<file path="src/rtl/addsub_serial_pkg.sv">
// addsub_serial_pkg: mode encodings and FSM states shared by the serial add/sub block
package addsub_serial_pkg;

    localparam logic [1:0] MODE_ADD = 2'b00;
    localparam logic [1:0] MODE_SUB = 2'b01;
    localparam logic [1:0] MODE_ADC = 2'b10;
    localparam logic [1:0] MODE_SBB = 2'b11;

    typedef enum logic {
        ST_IDLE = 1'b0,
        ST_RUN  = 1'b1
    } state_t;

endpackage

</file>
<file path="src/rtl/addsub_serial_if.sv">
// addsub_serial_if: request operands, handshake and result/flag bundle of the serial add/sub
interface addsub_serial_if #(
    parameter int WIDTH = 16
);

    logic             start;
    logic [1:0]       mode;
    logic             cin;
    logic [WIDTH-1:0] a;
    logic [WIDTH-1:0] b;
    logic [WIDTH-1:0] result;
    logic             cout;
    logic             ovf;
    logic             zero;
    logic             neg;
    logic             busy;
    logic             done;

    modport master (
        output start, mode, cin, a, b,
        input  result, cout, ovf, zero, neg, busy, done
    );

    modport slave (
        input  start, mode, cin, a, b,
        output result, cout, ovf, zero, neg, busy, done
    );

endinterface

</file>
<file path="src/rtl/addsub_serial_add_digit.sv">
// add_digit: combinational DIGIT-bit ripple-carry adder shared by every digit step
module add_digit #(
    parameter int DIGIT = 4
) (
    input  logic [DIGIT-1:0] a,
    input  logic [DIGIT-1:0] b,
    input  logic             cin,
    output logic [DIGIT-1:0] s,
    output logic             cout
);

    logic [DIGIT:0] c;

    assign c[0] = cin;

    for (genvar i = 0; i < DIGIT; i++) begin : g_bit
        assign s[i]   = a[i] ^ b[i] ^ c[i];
        assign c[i+1] = (a[i] & b[i]) | (c[i] & (a[i] ^ b[i]));
    end

    assign cout = c[DIGIT];

endmodule

</file>
<file path="src/rtl/addsub_serial.sv">
// addsub_serial: digit-serial add/sub with carry/borrow chaining, start/busy/done handshake
module addsub_serial #(
    parameter int WIDTH = 16,
    parameter int DIGIT = 4
) (
    input  logic           clk,
    input  logic           rst,
    addsub_serial_if.slave bus
);

    import addsub_serial_pkg::*;

    localparam int N  = WIDTH / DIGIT;
    localparam int CW = (N > 1) ? $clog2(N) : 1;

    state_t           state_q, state_d;
    logic [CW-1:0]    cnt_q, cnt_d;
    logic [WIDTH-1:0] a_q, a_d;
    logic [WIDTH-1:0] b_q, b_d;
    logic             carry_q, carry_d;
    logic             sub_q, sub_d;
    logic [WIDTH-1:0] result_q, result_d;
    logic             cout_q, cout_d;
    logic             ovf_q, ovf_d;
    logic             zero_q, zero_d;
    logic             neg_q, neg_d;
    logic             done_q, done_d;

    logic [DIGIT-1:0] a_dig, b_dig, s_dig;
    logic             c_dig;
    logic             last;
    logic             is_sub, is_chain;

    // B is stored already inverted for subtraction, so one adder serves all four modes
    assign is_sub   = (bus.mode == MODE_SUB) || (bus.mode == MODE_SBB);
    assign is_chain = (bus.mode == MODE_ADC) || (bus.mode == MODE_SBB);
    assign a_dig    = a_q[cnt_q*DIGIT +: DIGIT];
    assign b_dig    = b_q[cnt_q*DIGIT +: DIGIT];
    assign last     = (cnt_q == CW'(N - 1));

    add_digit #(.DIGIT(DIGIT)) u_add (
        .a    (a_dig),
        .b    (b_dig),
        .cin  (carry_q),
        .s    (s_dig),
        .cout (c_dig)
    );

    // next state: latch on accept, one digit per RUN cycle, flags only on the last digit
    always_comb begin
        state_d  = state_q;
        cnt_d    = cnt_q;
        a_d      = a_q;
        b_d      = b_q;
        carry_d  = carry_q;
        sub_d    = sub_q;
        result_d = result_q;
        cout_d   = cout_q;
        ovf_d    = ovf_q;
        zero_d   = zero_q;
        neg_d    = neg_q;
        done_d   = 1'b0;
        if (state_q == ST_IDLE) begin
            if (bus.start) begin
                state_d = ST_RUN;
                cnt_d   = '0;
                a_d     = bus.a;
                b_d     = is_sub ? ~bus.b : bus.b;
                sub_d   = is_sub;
                carry_d = is_chain ? (bus.cin ^ is_sub) : is_sub;
            end
        end else begin
            result_d[cnt_q*DIGIT +: DIGIT] = s_dig;
            carry_d = c_dig;
            cnt_d   = last ? '0 : cnt_q + 1'b1;
            if (last) begin
                state_d = ST_IDLE;
                done_d  = 1'b1;
                cout_d  = c_dig ^ sub_q;
                ovf_d   = (a_q[WIDTH-1] == b_q[WIDTH-1]) && (result_d[WIDTH-1] != a_q[WIDTH-1]);
                zero_d  = (result_d == '0);
                neg_d   = result_d[WIDTH-1];
            end
        end
    end

    // state register; reset aborts any operation and presents a zero result
    always_ff @(posedge clk) begin
        if (rst) begin
            state_q  <= ST_IDLE;
            cnt_q    <= '0;
            a_q      <= '0;
            b_q      <= '0;
            carry_q  <= 1'b0;
            sub_q    <= 1'b0;
            result_q <= '0;
            cout_q   <= 1'b0;
            ovf_q    <= 1'b0;
            zero_q   <= 1'b1;
            neg_q    <= 1'b0;
            done_q   <= 1'b0;
        end else begin
            state_q  <= state_d;
            cnt_q    <= cnt_d;
            a_q      <= a_d;
            b_q      <= b_d;
            carry_q  <= carry_d;
            sub_q    <= sub_d;
            result_q <= result_d;
            cout_q   <= cout_d;
            ovf_q    <= ovf_d;
            zero_q   <= zero_d;
            neg_q    <= neg_d;
            done_q   <= done_d;
        end
    end

    assign bus.result = result_q;
    assign bus.cout   = cout_q;
    assign bus.ovf    = ovf_q;
    assign bus.zero   = zero_q;
    assign bus.neg    = neg_q;
    assign bus.busy   = (state_q == ST_RUN);
    assign bus.done   = done_q;

endmodule

</file>
<file path="src/flat_wrapper.sv">
// flat-port wrapper written by rule: the top's interface ports become plain ports
module addsub_serial_flat import addsub_serial_pkg::*;
#(
    parameter int WIDTH = 16,
    parameter int DIGIT = 4
)
  (clk, rst, bus_start, bus_mode, bus_cin, bus_a, bus_b, bus_result, bus_cout, bus_ovf, bus_zero, bus_neg, bus_busy, bus_done);
  addsub_serial_if #(.WIDTH(WIDTH)) bus_i ();
  input  logic clk;
  input  logic rst;
  input wire logic [$bits(bus_i.start)-1:0] bus_start;
  input wire logic [$bits(bus_i.mode)-1:0] bus_mode;
  input wire logic [$bits(bus_i.cin)-1:0] bus_cin;
  input wire logic [$bits(bus_i.a)-1:0] bus_a;
  input wire logic [$bits(bus_i.b)-1:0] bus_b;
  output wire logic [$bits(bus_i.result)-1:0] bus_result;
  output wire logic [$bits(bus_i.cout)-1:0] bus_cout;
  output wire logic [$bits(bus_i.ovf)-1:0] bus_ovf;
  output wire logic [$bits(bus_i.zero)-1:0] bus_zero;
  output wire logic [$bits(bus_i.neg)-1:0] bus_neg;
  output wire logic [$bits(bus_i.busy)-1:0] bus_busy;
  output wire logic [$bits(bus_i.done)-1:0] bus_done;
  assign bus_i.start = bus_start;
  assign bus_i.mode = bus_mode;
  assign bus_i.cin = bus_cin;
  assign bus_i.a = bus_a;
  assign bus_i.b = bus_b;
  assign bus_result = bus_i.result;
  assign bus_cout = bus_i.cout;
  assign bus_ovf = bus_i.ovf;
  assign bus_zero = bus_i.zero;
  assign bus_neg = bus_i.neg;
  assign bus_busy = bus_i.busy;
  assign bus_done = bus_i.done;
  addsub_serial #(.WIDTH(WIDTH), .DIGIT(DIGIT)) u_core (.clk(clk), .rst(rst), .bus(bus_i));
endmodule
</file>
<file path="config.mk">
export PLATFORM = asap7
export DESIGN_NAME = addsub_serial_flat
export DESIGN_NICKNAME = d
export VERILOG_FILES = /design/src/rtl/addsub_serial_pkg.sv /design/src/rtl/addsub_serial_if.sv /design/src/rtl/addsub_serial_add_digit.sv /design/src/rtl/addsub_serial.sv /design/src/flat_wrapper.sv
export SDC_FILE = /design/constraint.sdc
export NUM_CORES = 1
export LEC_CHECK = 0
export BUFFER_PORTS_ARGS = -buffer_cell BUFx2_ASAP7_75t_R
export CORE_MARGIN = 2
export CORE_UTILIZATION = 55
export CORNER = TC
export CTS_BUF_LIST = BUFx4_ASAP7_75t_R
export CTS_CLUSTER_DIAMETER = 10
export DETAILED_ROUTE_END_ITERATION = 6
export HOLD_SLACK_MARGIN = 6.0
export PLACE_DENSITY = 0.8
export SYNTH_ARGS = -nofsm -noshare
export SYNTH_HDL_FRONTEND = slang
export SYNTH_SLANG_ARGS = --single-unit
</file>
<file path="constraint.sdc">
# times in ps, capacitances in fF
create_clock -name clk -period 730 [get_ports clk]
set_clock_uncertainty 5 [all_clocks]
set_input_delay 146 -clock clk [delete_from_list [all_inputs] [get_ports clk]]
set_output_delay 146 -clock clk [all_outputs]
set_load 1 [all_outputs]
</file>
# == Yosys cells after proc, flatten, opt, wreduce, memory -nomap -nowiden ==
# Index checks and enable logic that the tools add are counted.
# W data, S select, Z words.
# op_classes
n_eq_ne,6
bitwise_logic,24
n_addsub,2
muxes,12
n_shift,4
n_reduce_logical,8
# op_table
operator,count
$neg A4 Y34,1
$shift A4 B34 Y16 const A,1
$shiftx A4 B34 Y16,1
$shiftx A16 B5 Y4,2
$bwmux W16,1
$logic_not A16 Y1,1
$mux W16,1
$not A16 Y16,1
$xor A1 B1 Y1,10
$and A1 B1 Y1,8
$mux W1,7
$eq A2 B2 Y1 const B,3
$mux W2,3
$or A1 B1 Y1,4
$reduce_and A2 Y1,2
$add A2 B1 Y2 const B,1
$eq A2 B1 Y1 const B,1
$logic_or A1 B1 Y1,2
$reduce_bool A2 Y1,1
$reduce_or A2 Y1,1
$eq A1 B1 Y1,1
$logic_and A1 B1 Y1,1
$ne A1 B1 Y1,1
$not A1 Y1,1
# totals
in_bits,38
wordCells,68
out_inout_bits,22
regBits,58

# == Longest topological paths before layout ==
# Gate-level depths: netlist (run 1).
# depth
depth_word,13
depth_mapped,18

# == Cells and area by module ==
# Synthesis (run 1) repeated with hierarchy kept, for this count alone.
# hier_totals
cells_unflattened,354
area_unflattened_um2,45.519
# by_module_without_submodules
module,instances,seq_area_each_um2,area_each_um2,cells_per_inst
addsub_serial,1,16.913,44.119,342
add_digit,1,0.000,1.400,12

# == Worst setup path after synthesis (run 1) ==
# OpenSTA, ideal clock, no wires.
# synth_path
path_type,reg2reg
startpoint,register u_core.cnt_q[1]
endpoint,"register u_core.zero_q, in the netlist u_core.bus.zero"
setup_time_ps,20.3
t_arrival_ps,526.8
stages_incl_launch_ff,16
required_time_ps,704.7
n_path_buf,3
setup_slack_ps,177.9
cell_sequence,DFFHQNx1 -> BUFx12f -> BUFx12f -> BUFx3 -> NAND2x1 -> OA211x2 -> AO21x1 -> FAx1 -> INVx1 -> FAx1 -> INVx1 -> FAx1 -> AND4x1 -> AND5x2 -> AND4x1 -> AO221x2
# synth_between
elab_chain_len,12
# synth_rtl
element,line,rtl
start: declaration,addsub_serial.sv:17,"logic [CW-1:0] cnt_q, cnt_d;"
start signal: assignment,addsub_serial.sv:104,cnt_q <= cnt_d;
"$shiftx A16 B5 Y4, on equally long branches","addsub_serial.sv:37, addsub_serial.sv:38",
$xor A1 B1 Y1,"addsub_serial_add_digit.sv:17, addsub_serial_add_digit.sv:18",
$and A1 B1 Y1,addsub_serial_add_digit.sv:18,assign c[i+1] = (a[i] & b[i]) | (c[i] & (a[i] ^ b[i]));
$or A1 B1 Y1,addsub_serial_add_digit.sv:18,
$and A1 B1 Y1,addsub_serial_add_digit.sv:18,
$or A1 B1 Y1,addsub_serial_add_digit.sv:18,
$and A1 B1 Y1,addsub_serial_add_digit.sv:18,
$or A1 B1 Y1,addsub_serial_add_digit.sv:18,
$xor A1 B1 Y1,addsub_serial_add_digit.sv:17,assign s[i] = a[i] ^ b[i] ^ c[i];
$shiftx A4 B34 Y16,addsub_serial.sv:73,result_d[cnt_q*DIGIT +: DIGIT] = s_dig;
$bwmux W16,addsub_serial.sv:73,
$logic_not A16 Y1,addsub_serial.sv:81,zero_d = (result_d == '0);
end signal: assignment,addsub_serial.sv:112,zero_q <= zero_d;
end: declaration,addsub_serial.sv:25,"logic zero_q, zero_d;"
# Parallel ways exist; a longest one is shown, timed or not.
# A chain may end at the register's enable or synchronous reset.

# == Worst setup path in the final report (run 1) ==
# layout_path
startpoint,register u_core.cnt_q[0]
endpoint,"register u_core.zero_q, in the netlist u_core.bus.zero"
# Same word-level chain as after synthesis.

==> results of run 1 <==
## cell usage after synthesis (5+ instances only)
cell and n:
AND3x1_ASAP7_75t_R 8, BUFx3_ASAP7_75t_R 5, OAI21x1_ASAP7_75t_R 8, XOR2x2_ASAP7_75t_R 17, BUFx2_ASAP7_75t_R 14, OA211x2_ASAP7_75t_R 59
DFFHQNx1_ASAP7_75t_R 58, OR2x2_ASAP7_75t_R 8, NAND2x1_ASAP7_75t_R 55, INVx1_ASAP7_75t_R 36, NOR2x1_ASAP7_75t_R 6, OR3x1_ASAP7_75t_R 10
AO21x1_ASAP7_75t_R 10
## flip-flops by register name (all words and copies together), names as in the netlist, 2 cells and up
| name | cells |
|---|---|
| u_core.a_q | 16 |
| u_core.cnt_q | 2 |
| u_core.bus.result | 16 |
| u_core.b_q | 16 |
## per-layer routing
metal  wire length (microns)  vias to the layer above
M1                         -                     1220
M2                       329                     1584
M3                       381                      167
M4                        80                       36
M5                        32                        0
M6                         0                        0
M7                         0                        -
## cell families after synthesis
family,Yosys count
simple gates,99
compound gates,90
buf+inv,67
flops,58
xor+xnor,18
fa+ha+maj,4
## power groups by stage
stage | logic, uW | registers [uW] | clock network, uW
floorplan | 43.2 | 109 | 0
global placement | 48.6 | 111 | 0
detailed placement | 49.0 | 111 | 0
CTS | 49.1 | 108 | 59.4
global route | 51.5 | 108 | 62.7
finish | 49.0 | 108 | 58.9
## layout make-up
type                    count  area (sq um)  share of cell area [%]
multi-input cells         211         23.09                   46.36
flip-flops and latches     58         16.91                   33.95
repair buffers             64         4.739                   9.511
inverters                  39         1.895                   3.805
well taps                  64         1.866                   3.746
clock buffers              10         1.021                   2.049
clock inverters             5        0.2916                  0.5853
## worst min path at each step
stage                          startpoint                     to  slack (ps)
floorplan           u_core.bus.result[14]  u_core.bus.result[14]          46
finish              u_core.bus.result[14]  u_core.bus.result[14]          48
CTS                 u_core.bus.result[14]  u_core.bus.result[14]          49
global placement           u_core.bus.neg         u_core.bus.neg          48
global route               u_core.bus.neg         u_core.bus.neg          51
detailed placement  u_core.bus.result[14]  u_core.bus.result[14]          49
## worst max-delay path, delay by kind of cell, from the launching register on
family / cells / cell delay, ps
AOI/OAI and AO/OA: 3 / 107
DFF: 1 / 120
buffers and inverters: 5 / 121
and+or+nand+nor: 3 / 81
adders and majority gates: 4 / 111
## stage by stage
stage | instances | hold slack [ps] | setup WS [ps] | total power, uW | utilization [%]
2_1_floorplan | 336 | 46.38 | 177.9 | 152.1 | -
3_3_place_gp | 436 | 48.25 | 178.5 | 159.6 | 62.63
3_5_place_dp | 436 | 48.74 | 173.2 | 159.9 | 62.63
4_1_cts | 451 | 48.82 | 176.1 | 216.1 | 64.33
5_1_grt | 451 | 51.08 | 156.4 | 222.1 | 64.33
6_report | 451 | 47.99 | 172.2 | 215.4 | 64.33
==> out/metrics.cfg, run 1 <==
[clocking]
worst_skew_pair.late_latency_ps = 60
cts-resized-gates = 0
clock_tree.buffer_depth = 2
cts_max_level = 3
clock_sink_count = 58
path_clk_slew_ps = 19
post_cts_hold_buffer_count = 0
cts_setup_buffers = 0
number_of_buffers_created_by_cts = 9
tritoncts = built
cts-root-buf = BUFx4_ASAP7_75t_R

[placed_design]
place_congestion = 0.5724
placement.cell_area_sq_um = 48.51
port_buffer_cells = 59
post-dp-hpwl_microns = 632.1

[finish]
net_total_in_the_final_layout = 425
antenna_cells = 0
drive_gt1_share_pct = 46.25
final_area_sq_um = 49.82
fillCellCount = 443
final_cell_mix = 59 x OA211x2_ASAP7_75t_R, 59 x BUFx2_ASAP7_75t_R, 58 x DFFHQNx1_ASAP7_75t_R, 55 x NAND2x1_ASAP7_75t_R, 36 x INVx1_ASAP7_75t_R
area_growth_syn_to_layout_pct = 10.44

[global_routing]
via_count_of_the_first_global_routing_pass = 2803
globalRoutem2Util_pct = 13.58
grt_max_degree = 51
grt_pass1_wl_microns = 1341
grtUsagem3_pct = 11.24
grt_util_m4_pct = 3.055
grt-busiest-layer = M2
globalRouteOverflowTotal = 0
grtUsageTotal_pct = 6.088

[power_and_ir_drop]
p_sw_share_pct = 28.69
seq_pwr_share_pct = 49.9
p_leak_uw = 0.04345
powerDensity_nw_per_um2 = 4324
power.combinational.fraction_pct = 22.7
max-vdd-ir-drop_mv = 0.9315
power_switching_uw = 61.79
internal_power_uw = 153.6
power.clock.fraction_pct = 27.4

[sta]
setup-tns-final_ps = 0
final-setup-viol-count = 0
report.final.hold_viol_count = 0
period_minus_slack_ps = 557.8
grt_setup_unrepaired = false
layout_worst_path_cycle_share_pct = 76.41
timing_worst_slew_pin_value_ps = 270.9
max_slew_margin_pct = 15.34
timing.final.max_slew_violations = 0
clock.fmax_mhz = 1793

[run_status]
status = finished, final reports clean

[worst_setup_path]
cp_common_cell = FAx1_ASAP7_75t_R
cp_data_required_time_ps = 775
crit_path_top_delay_cell = DFFHQNx1_ASAP7_75t_R
regToRegStartpoint = u_core.cnt_q[0]
crit_path_start = u_core.cnt_q[0]
worst-setup-path-type = register to register
cp-end-kind = register
crit_fanout = 18
register_to_register_setup_slack_ps = 172
worstSetupEndpoint = u_core.bus.zero
critical_register_to_register_path_endpoint = u_core.bus.zero
timing.critical_path.from_type = register
rr_worst_depth = 15
cpPeakStageDelay_ps = 120
cp_data_arrival_time_ps = 603
crit_path_cell_chain = INVx5, OA211x2, AO21x1, FAx1, INVx1, FAx1, INVx1, FAx1, INVx1, FAx1, BUFx3, AND4x2, OR3x1, AND4x1, AO221x2

[logic_synthesis]
synth.top_cells.by_area = DFFHQNx1_ASAP7_75t_R 37%, OA211x2_ASAP7_75t_R 15%, NAND2x1_ASAP7_75t_R 11%, XOR2x2_ASAP7_75t_R 6.0%, INVx1_ASAP7_75t_R 3.5%
yosys_register_bits = 58
synth-seq-area-share_pct = 37.49
average_cell_area_after_synthesis_sq_um = 0.1343
synth.net_count = 378
syn-cell-area_sq_um = 45.11
synth-adder-area-share_pct = 1.810
dominant_combinational_cell_family_by_area_after_synthesis = compound AO/OA/AOI/OAI gates
synth_ff_type = DFFHQNx1_ASAP7_75t_R
fraction_of_synthesis_flops_using_an_asynchronous_set_or_reset_pin_pct = 0
synth-simple-area-share_pct = 20.17
synth.top_cell.area_share_pct = 37.49
compound_gate_fraction_of_synth_area_pct = 22.79
ys.warnings.count = 1
synthDistinctLibCells = 34
netlist.top_cell.by_area = DFFHQNx1_ASAP7_75t_R
synth_cells = 336
synth_xor_area_share_pct = 6.432

[floorplanning]
io_pins = 60
die-height_microns = 13.06
placeableCoreArea_sq_um = 77.45
floorplan.initialDensity_pct = 58.25
dieArea_sq_um = 170.5
placement_rows = 32
die_x_microns = 13.06

[detailed_routing]
detail_route.drc_violations = 0
drt-wirelength-per-cell_microns = 1.827
detailedRoute.firstPassIterationCount = 4
drt_first_iter_violations = 164
drt_total_wl_microns = 824
dr_total_vias = 3007
vias_per_cell = 6.667
antenna_violating_nets_post_route = 0

[hold_path]
hold_path_depth = 1
worst_hold_path_type = register to register

[job]
max_cap_viol_count = 0

Note: power is estimated with default switching activity, not from simulation.
==> inputs of run 2 (changes only) <==
Settings changed: CORE_UTILIZATION 55 to 53.
Clock period 730 ps to 470 ps, I/O delays scaled along.
==> out/metrics.cfg, run 2 (synthesis gave the netlist of run 1 again) <==
[detailed_routing]
vias_per_cell = 6.587
antenna_violating_nets_post_route = 0
drt_first_iter_violations = 117
drt_total_wl_microns = 845
dr_total_vias = 3063
detail_route.drc_violations = 0
drt-wirelength-per-cell_microns = 1.817
detailedRoute.firstPassIterationCount = 4

[placed_design]
port_buffer_cells = 59
place_congestion = 0.5601
dpl_worst_slack_ps = -3.608
post-dp-hpwl_microns = 665.7

[power_and_ir_drop]
seq_pwr_share_pct = 48.4
p_leak_uw = 0.04608
p_sw_share_pct = 29.52
power.combinational.fraction_pct = 24.5
design_power_total_uw = 342.0
powerDensity_nw_per_um2 = 6678
internal_power_uw = 241.0
power.clock.fraction_pct = 27.1
power_switching_uw = 101.0
max-vdd-ir-drop_mv = 1.854

[sta]
layout_worst_path_cycle_share_pct = 98.50
timing_worst_slew_pin_value_ps = 193.7
timing.final.max_slew_violations = 0
hold_slack_ps = 48.21
fin_ws_ps = 7.052
grt_setup_unrepaired = true
final-setup-viol-count = 0
clock.fmax_mhz = 2160
setup-tns-final_ps = 0
max_slew_margin_pct = 39.47
report.final.hold_viol_count = 0
period_minus_slack_ps = 462.9

[finish]
drive_gt1_share_pct = 48.12
antenna_cells = 0
multiInputGateArea_sq_um = 23.09
area.sequential_sq_um = 16.91
area_growth_syn_to_layout_pct = 13.54
fillCellCount = 429
final_cell_mix = 59 x OA211x2_ASAP7_75t_R, 59 x BUFx2_ASAP7_75t_R, 58 x DFFHQNx1_ASAP7_75t_R, 55 x NAND2x1_ASAP7_75t_R, 35 x INVx1_ASAP7_75t_R
net_total_in_the_final_layout = 436

[floorplanning]
die_x_microns = 13.23
die-height_microns = 13.23
placement_rows = 33
dieArea_sq_um = 174.9
floorplan.initialDensity_pct = 55.48
io_pins = 60
placeableCoreArea_sq_um = 81.31

[worst_setup_path]
register_to_register_setup_slack_ps = 7
timing.critical_path.from_type = register
crit_fanout = 5
rr_worst_depth = 16
cp_data_arrival_time_ps = 506
cp_data_required_time_ps = 513
regToRegStartpoint = u_core.cnt_q[1]
critical_register_to_register_path_endpoint = u_core.bus.zero
worst-setup-path-type = register to register
cp-end-kind = register

[clocking]
post_cts_hold_buffer_count = 0
cts_max_level = 3
clock_tree.buffer_depth = 2
worst_skew_pair.late_latency_ps = 61
clock_sink_count = 58
number_of_buffers_created_by_cts = 9
path_clk_slew_ps = 20
tritoncts = built
cts-root-buf = BUFx4_ASAP7_75t_R

[global_routing]
via_count_of_the_first_global_routing_pass = 2918
grt_pass1_wl_microns = 1370
grt_max_degree = 44
globalRouteOverflowTotal = 0
grtUsageTotal_pct = 5.931

[hold_path]
worst_hold_path_type = register to register
hold_path_depth = 1
worst_hold_path.endpoint = u_core.bus.result[14]
holdCritStartpoint = u_core.bus.result[14]

[run_status]
status = finished, final reports clean

[job]
max_cap_viol_count = 0

-- run 2: cell types whose count changed in the layout (fill, tap and decap cells not counted) --
| cell | delta |
|---|---|
| INVx4_ASAP7_75t_R | +1 |
| BUFx3_ASAP7_75t_R | +6 |
| BUFx6f_ASAP7_75t_R | +5 |
| BUFx4_ASAP7_75t_R | -1 |
| INVx1_ASAP7_75t_R | -1 |
| INVx3_ASAP7_75t_R | +2 |
-- run 2: worst max-delay path by stage --
| stage | startpoint | endpoint | slack (ps) | cells after the start |
|---|---|---|---|---|
| floorplan | u_core.cnt_q[1] | u_core.bus.zero | -67 | 15 |
| CTS | u_core.cnt_q[1] | u_core.bus.zero | -0.6 | 16 |
| global placement | u_core.cnt_q[1] | u_core.bus.zero | 3 | 16 |
| finish | u_core.cnt_q[1] | u_core.bus.zero | 7 | 16 |
| global route | u_core.cnt_q[1] | u_core.bus.ovf | -12 | 16 |
| detailed placement | u_core.cnt_q[1] | u_core.bus.zero | -4 | 16 |
-- run 2: cell type report --
class                           count  area share, %
Clock inverter                      7         0.8824
Multi-Input combinational cell    211          45.09
Inverter                           39          3.757
Tap cell                           66          3.757
Timing Repair Buffer               75          11.70
Clock buffer                        9          1.793
Sequential cell                    58          33.02
-- run 2: power groups by stage --
stage	combinational, uW	sequential (uW)	clock, uW
CTS	83.7	166	93.4
floorplan	68.0	169	0
finish	83.8	165	92.7
global placement	82.3	171	0
detailed placement	83.1	171	0
global route	87.9	166	98.7
-- run 2: timing repair --
action	4_1_cts	5_1_grt
pin swaps	6	2
gates resized for setup	3	1
setup buffers	1	0
endpoints found under the setup margin	1	2
-- run 2: worst max-delay path: stages, from the launching register on --
cell,delay [ps]
DFFHQNx1_ASAP7_75t_R,59
BUFx6f_ASAP7_75t_R,23
NAND2x1_ASAP7_75t_R,8
OA211x2_ASAP7_75t_R,35
AO21x1_ASAP7_75t_R,28
FAx1_ASAP7_75t_R,25
INVx1_ASAP7_75t_R,17
FAx1_ASAP7_75t_R,22
INVx1_ASAP7_75t_R,17
FAx1_ASAP7_75t_R,22
INVx1_ASAP7_75t_R,17
FAx1_ASAP7_75t_R,39
BUFx3_ASAP7_75t_R,27
AND4x2_ASAP7_75t_R,35
OR3x1_ASAP7_75t_R,16
AND4x1_ASAP7_75t_R,27
AO221x2_ASAP7_75t_R,28
-- run 2: metal layers --
layer  vias to the layer above  wire (microns)  part of all wire (%)  GRT usage (%)
M1                        1243               -                     -              -
M2                        1613             336                    40          12.75
M3                         166             385                    46          10.95
M4                          41              75                   8.9          2.205
M5                           0              47                   5.6          3.306
M6                           0               0                     0              0
M7                           -               0                     0              0
-- run 2: metrics by stage --
step | instance area, sq um | utilization (%) | cells
CTS | 51.21 | 62.97 | 465
floorplan | 45.36 | - | 336
global placement | 49.57 | 60.96 | 448
detailed placement | 49.57 | 60.96 | 448
global route | 51.22 | 62.99 | 465
finish | 51.22 | 62.99 | 465
==> inputs of run 3 (changes only) <==
Settings changed: PLACE_DENSITY 0.8 to 0.82.
Clock period 470 ps to 385 ps, I/O delays scaled along.
==> out/metrics.cfg, run 3 (synthesis gave the netlist of run 1 again) <==
[run_status]
status = finished, violations left
failed_checks = setup timing

[clocking]
clock_tree.buffer_depth = 2
clock_sink_count = 58
cts-root-buf = BUFx4_ASAP7_75t_R
cts_setup_buffers = 0
post_cts_hold_buffer_count = 0
path_clk_slew_ps = 20
tritoncts = built
worst_skew_pair.late_latency_ps = 60
number_of_buffers_created_by_cts = 9
cts_max_level = 3

[floorplanning]
placeableCoreArea_sq_um = 81.31
die-height_microns = 13.23
io_pins = 60
floorplan.initialDensity_pct = 55.48
die_x_microns = 13.23
dieArea_sq_um = 174.9
placement_rows = 33

[worst_setup_path]
crit_path_cell_chain = BUFx3, OA211x2, AO21x1, FAx1, INVx1, FAx1, INVx1, FAx1, INVx1, FAx1, BUFx3, AND4x2, OR3x1, AND4x1, AO221x2
cp_data_arrival_time_ps = 520
timing.critical_path.from_type = register
cp_data_required_time_ps = 427
crit_fanout = 5
cp_common_cell = FAx1_ASAP7_75t_R
cp-end-kind = register
crit_path_top_delay_cell = DFFHQNx1_ASAP7_75t_R
worst-setup-path-type = register to register
cpPeakStageDelay_ps = 62

[finish]
fillCellCount = 424
antenna_cells = 0
multiInputGateArea_sq_um = 23.09
finish.cell_count_without_fillers = 483
net_total_in_the_final_layout = 454
area.sequential_sq_um = 16.91
drive_gt1_share_pct = 50.36
final_cell_mix = 59 x OA211x2_ASAP7_75t_R, 59 x BUFx2_ASAP7_75t_R, 58 x DFFHQNx1_ASAP7_75t_R, 55 x NAND2x1_ASAP7_75t_R, 35 x INVx1_ASAP7_75t_R
area_growth_syn_to_layout_pct = 16.84

[placed_design]
port_buffer_cells = 59
dpl_worst_slack_ps = -94.54
placed_cells = 466
place_congestion = 0.5636
post-dp-hpwl_microns = 682.9

[detailed_routing]
detail_route.drc_violations = 0
antenna_violating_nets_post_route = 0
drt_total_wl_microns = 877
drt_first_iter_violations = 144
drt-wirelength-per-cell_microns = 1.816
dr_total_vias = 3216
detailedRoute.firstPassIterationCount = 4
vias_per_cell = 6.658

[job]
max_cap_viol_count = 0

[sta]
period_minus_slack_ps = 477.9
grt_setup_unrepaired = true
report.final.hold_viol_count = 0
final-setup-viol-count = 11
clock.fmax_mhz = 2092
fin_ws_ps = -92.92
layout_worst_path_cycle_share_pct = 124.1
timing.final.max_slew_violations = 0
max_slew_margin_pct = 67.13
timing_worst_slew_pin_value_ps = 105.2

[global_routing]
grtUsageTotal_pct = 6.086
via_count_of_the_first_global_routing_pass = 3003
grt_max_degree = 51
globalRouteOverflowTotal = 0
grt_pass1_wl_microns = 1422

[power_and_ir_drop]
p_leak_uw = 0.04824
max-vdd-ir-drop_mv = 2.334
powerDensity_nw_per_um2 = 8140
design_power_total_uw = 429.0

[hold_path]
worst_hold_path_type = primary input to register

==> run 3: changes by cell type in the layout (fill, tap and decap cells not counted), sizes merged <==
cell and delta:
INV -2, BUF +20
==> run 3: final cells by class <==
| type | count | area share [%] |
|---|---|---|
| Clock buffer | 11 | 2.130 |
| Tap cell | 66 | 3.651 |
| Inverter | 39 | 3.624 |
| Clock inverter | 5 | 0.5533 |
| Timing Repair Buffer | 93 | 14.14 |
| Multi-Input combinational cell | 211 | 43.82 |
| Sequential cell | 58 | 32.09 |
==> run 3: worst paths after layout <==
check	from	end	slack, ps	cells after the start
max	u_core.cnt_q[1]	u_core.bus.zero	-93	15
min	rst	u_core.carry_q	39	2
max reg2reg	u_core.cnt_q[1]	u_core.bus.zero	-93	15
min reg2reg	u_core.bus.result[14]	u_core.bus.result[14]	48	1
==> run 3: through the flow <==
stage | hold slack [ps] | TNS, ps | area [sq um] | util [%]
finish | 38.87 | -521.8 | 52.71 | 64.82
global route | 38.70 | -714.6 | 52.71 | 64.82
CTS | 36.69 | -517.9 | 52.71 | 64.82
detailed placement | 48.82 | -539.0 | 51.21 | 62.97
global placement | 47.99 | -456.0 | 51.21 | 62.97
floorplan | 46.38 | -992.7 | 45.36 | -
==> run 3: critical path: cells and delay by family (launching register included) <==
family / cells / cell delay [ps]
buffers and inverters: 5 / 113
adder cells (fa/ha/maj): 4 / 110
AO/OA/AOI/OAI: 3 / 91
AND/OR/NAND/NOR: 3 / 83
flip-flops: 1 / 62
==> run 3: power by group <==
part           internal, uW  leakage [uW]  switching, uW
clock                  54.1       0.00157           63.0
sequential              192        0.0130           9.74
combinational          60.6        0.0337           49.5
total                   307        0.0482            122
==> run 3: timing repair <==
item | CTS | global route
setup endpoints to repair | 11 | 13
cloned | 1 | 0
resized for setup | 1 | 0
==> run 3: routing by layer <==
metal | up-vias | track usage, % | routed length, microns
M1 | 1279 | - | -
M7 | - | 0 | 0
M5 | 2 | 2.782 | 42
M6 | 0 | 0 | 0
M4 | 49 | 2.606 | 85
M3 | 190 | 11.83 | 415
M2 | 1696 | 12.62 | 334
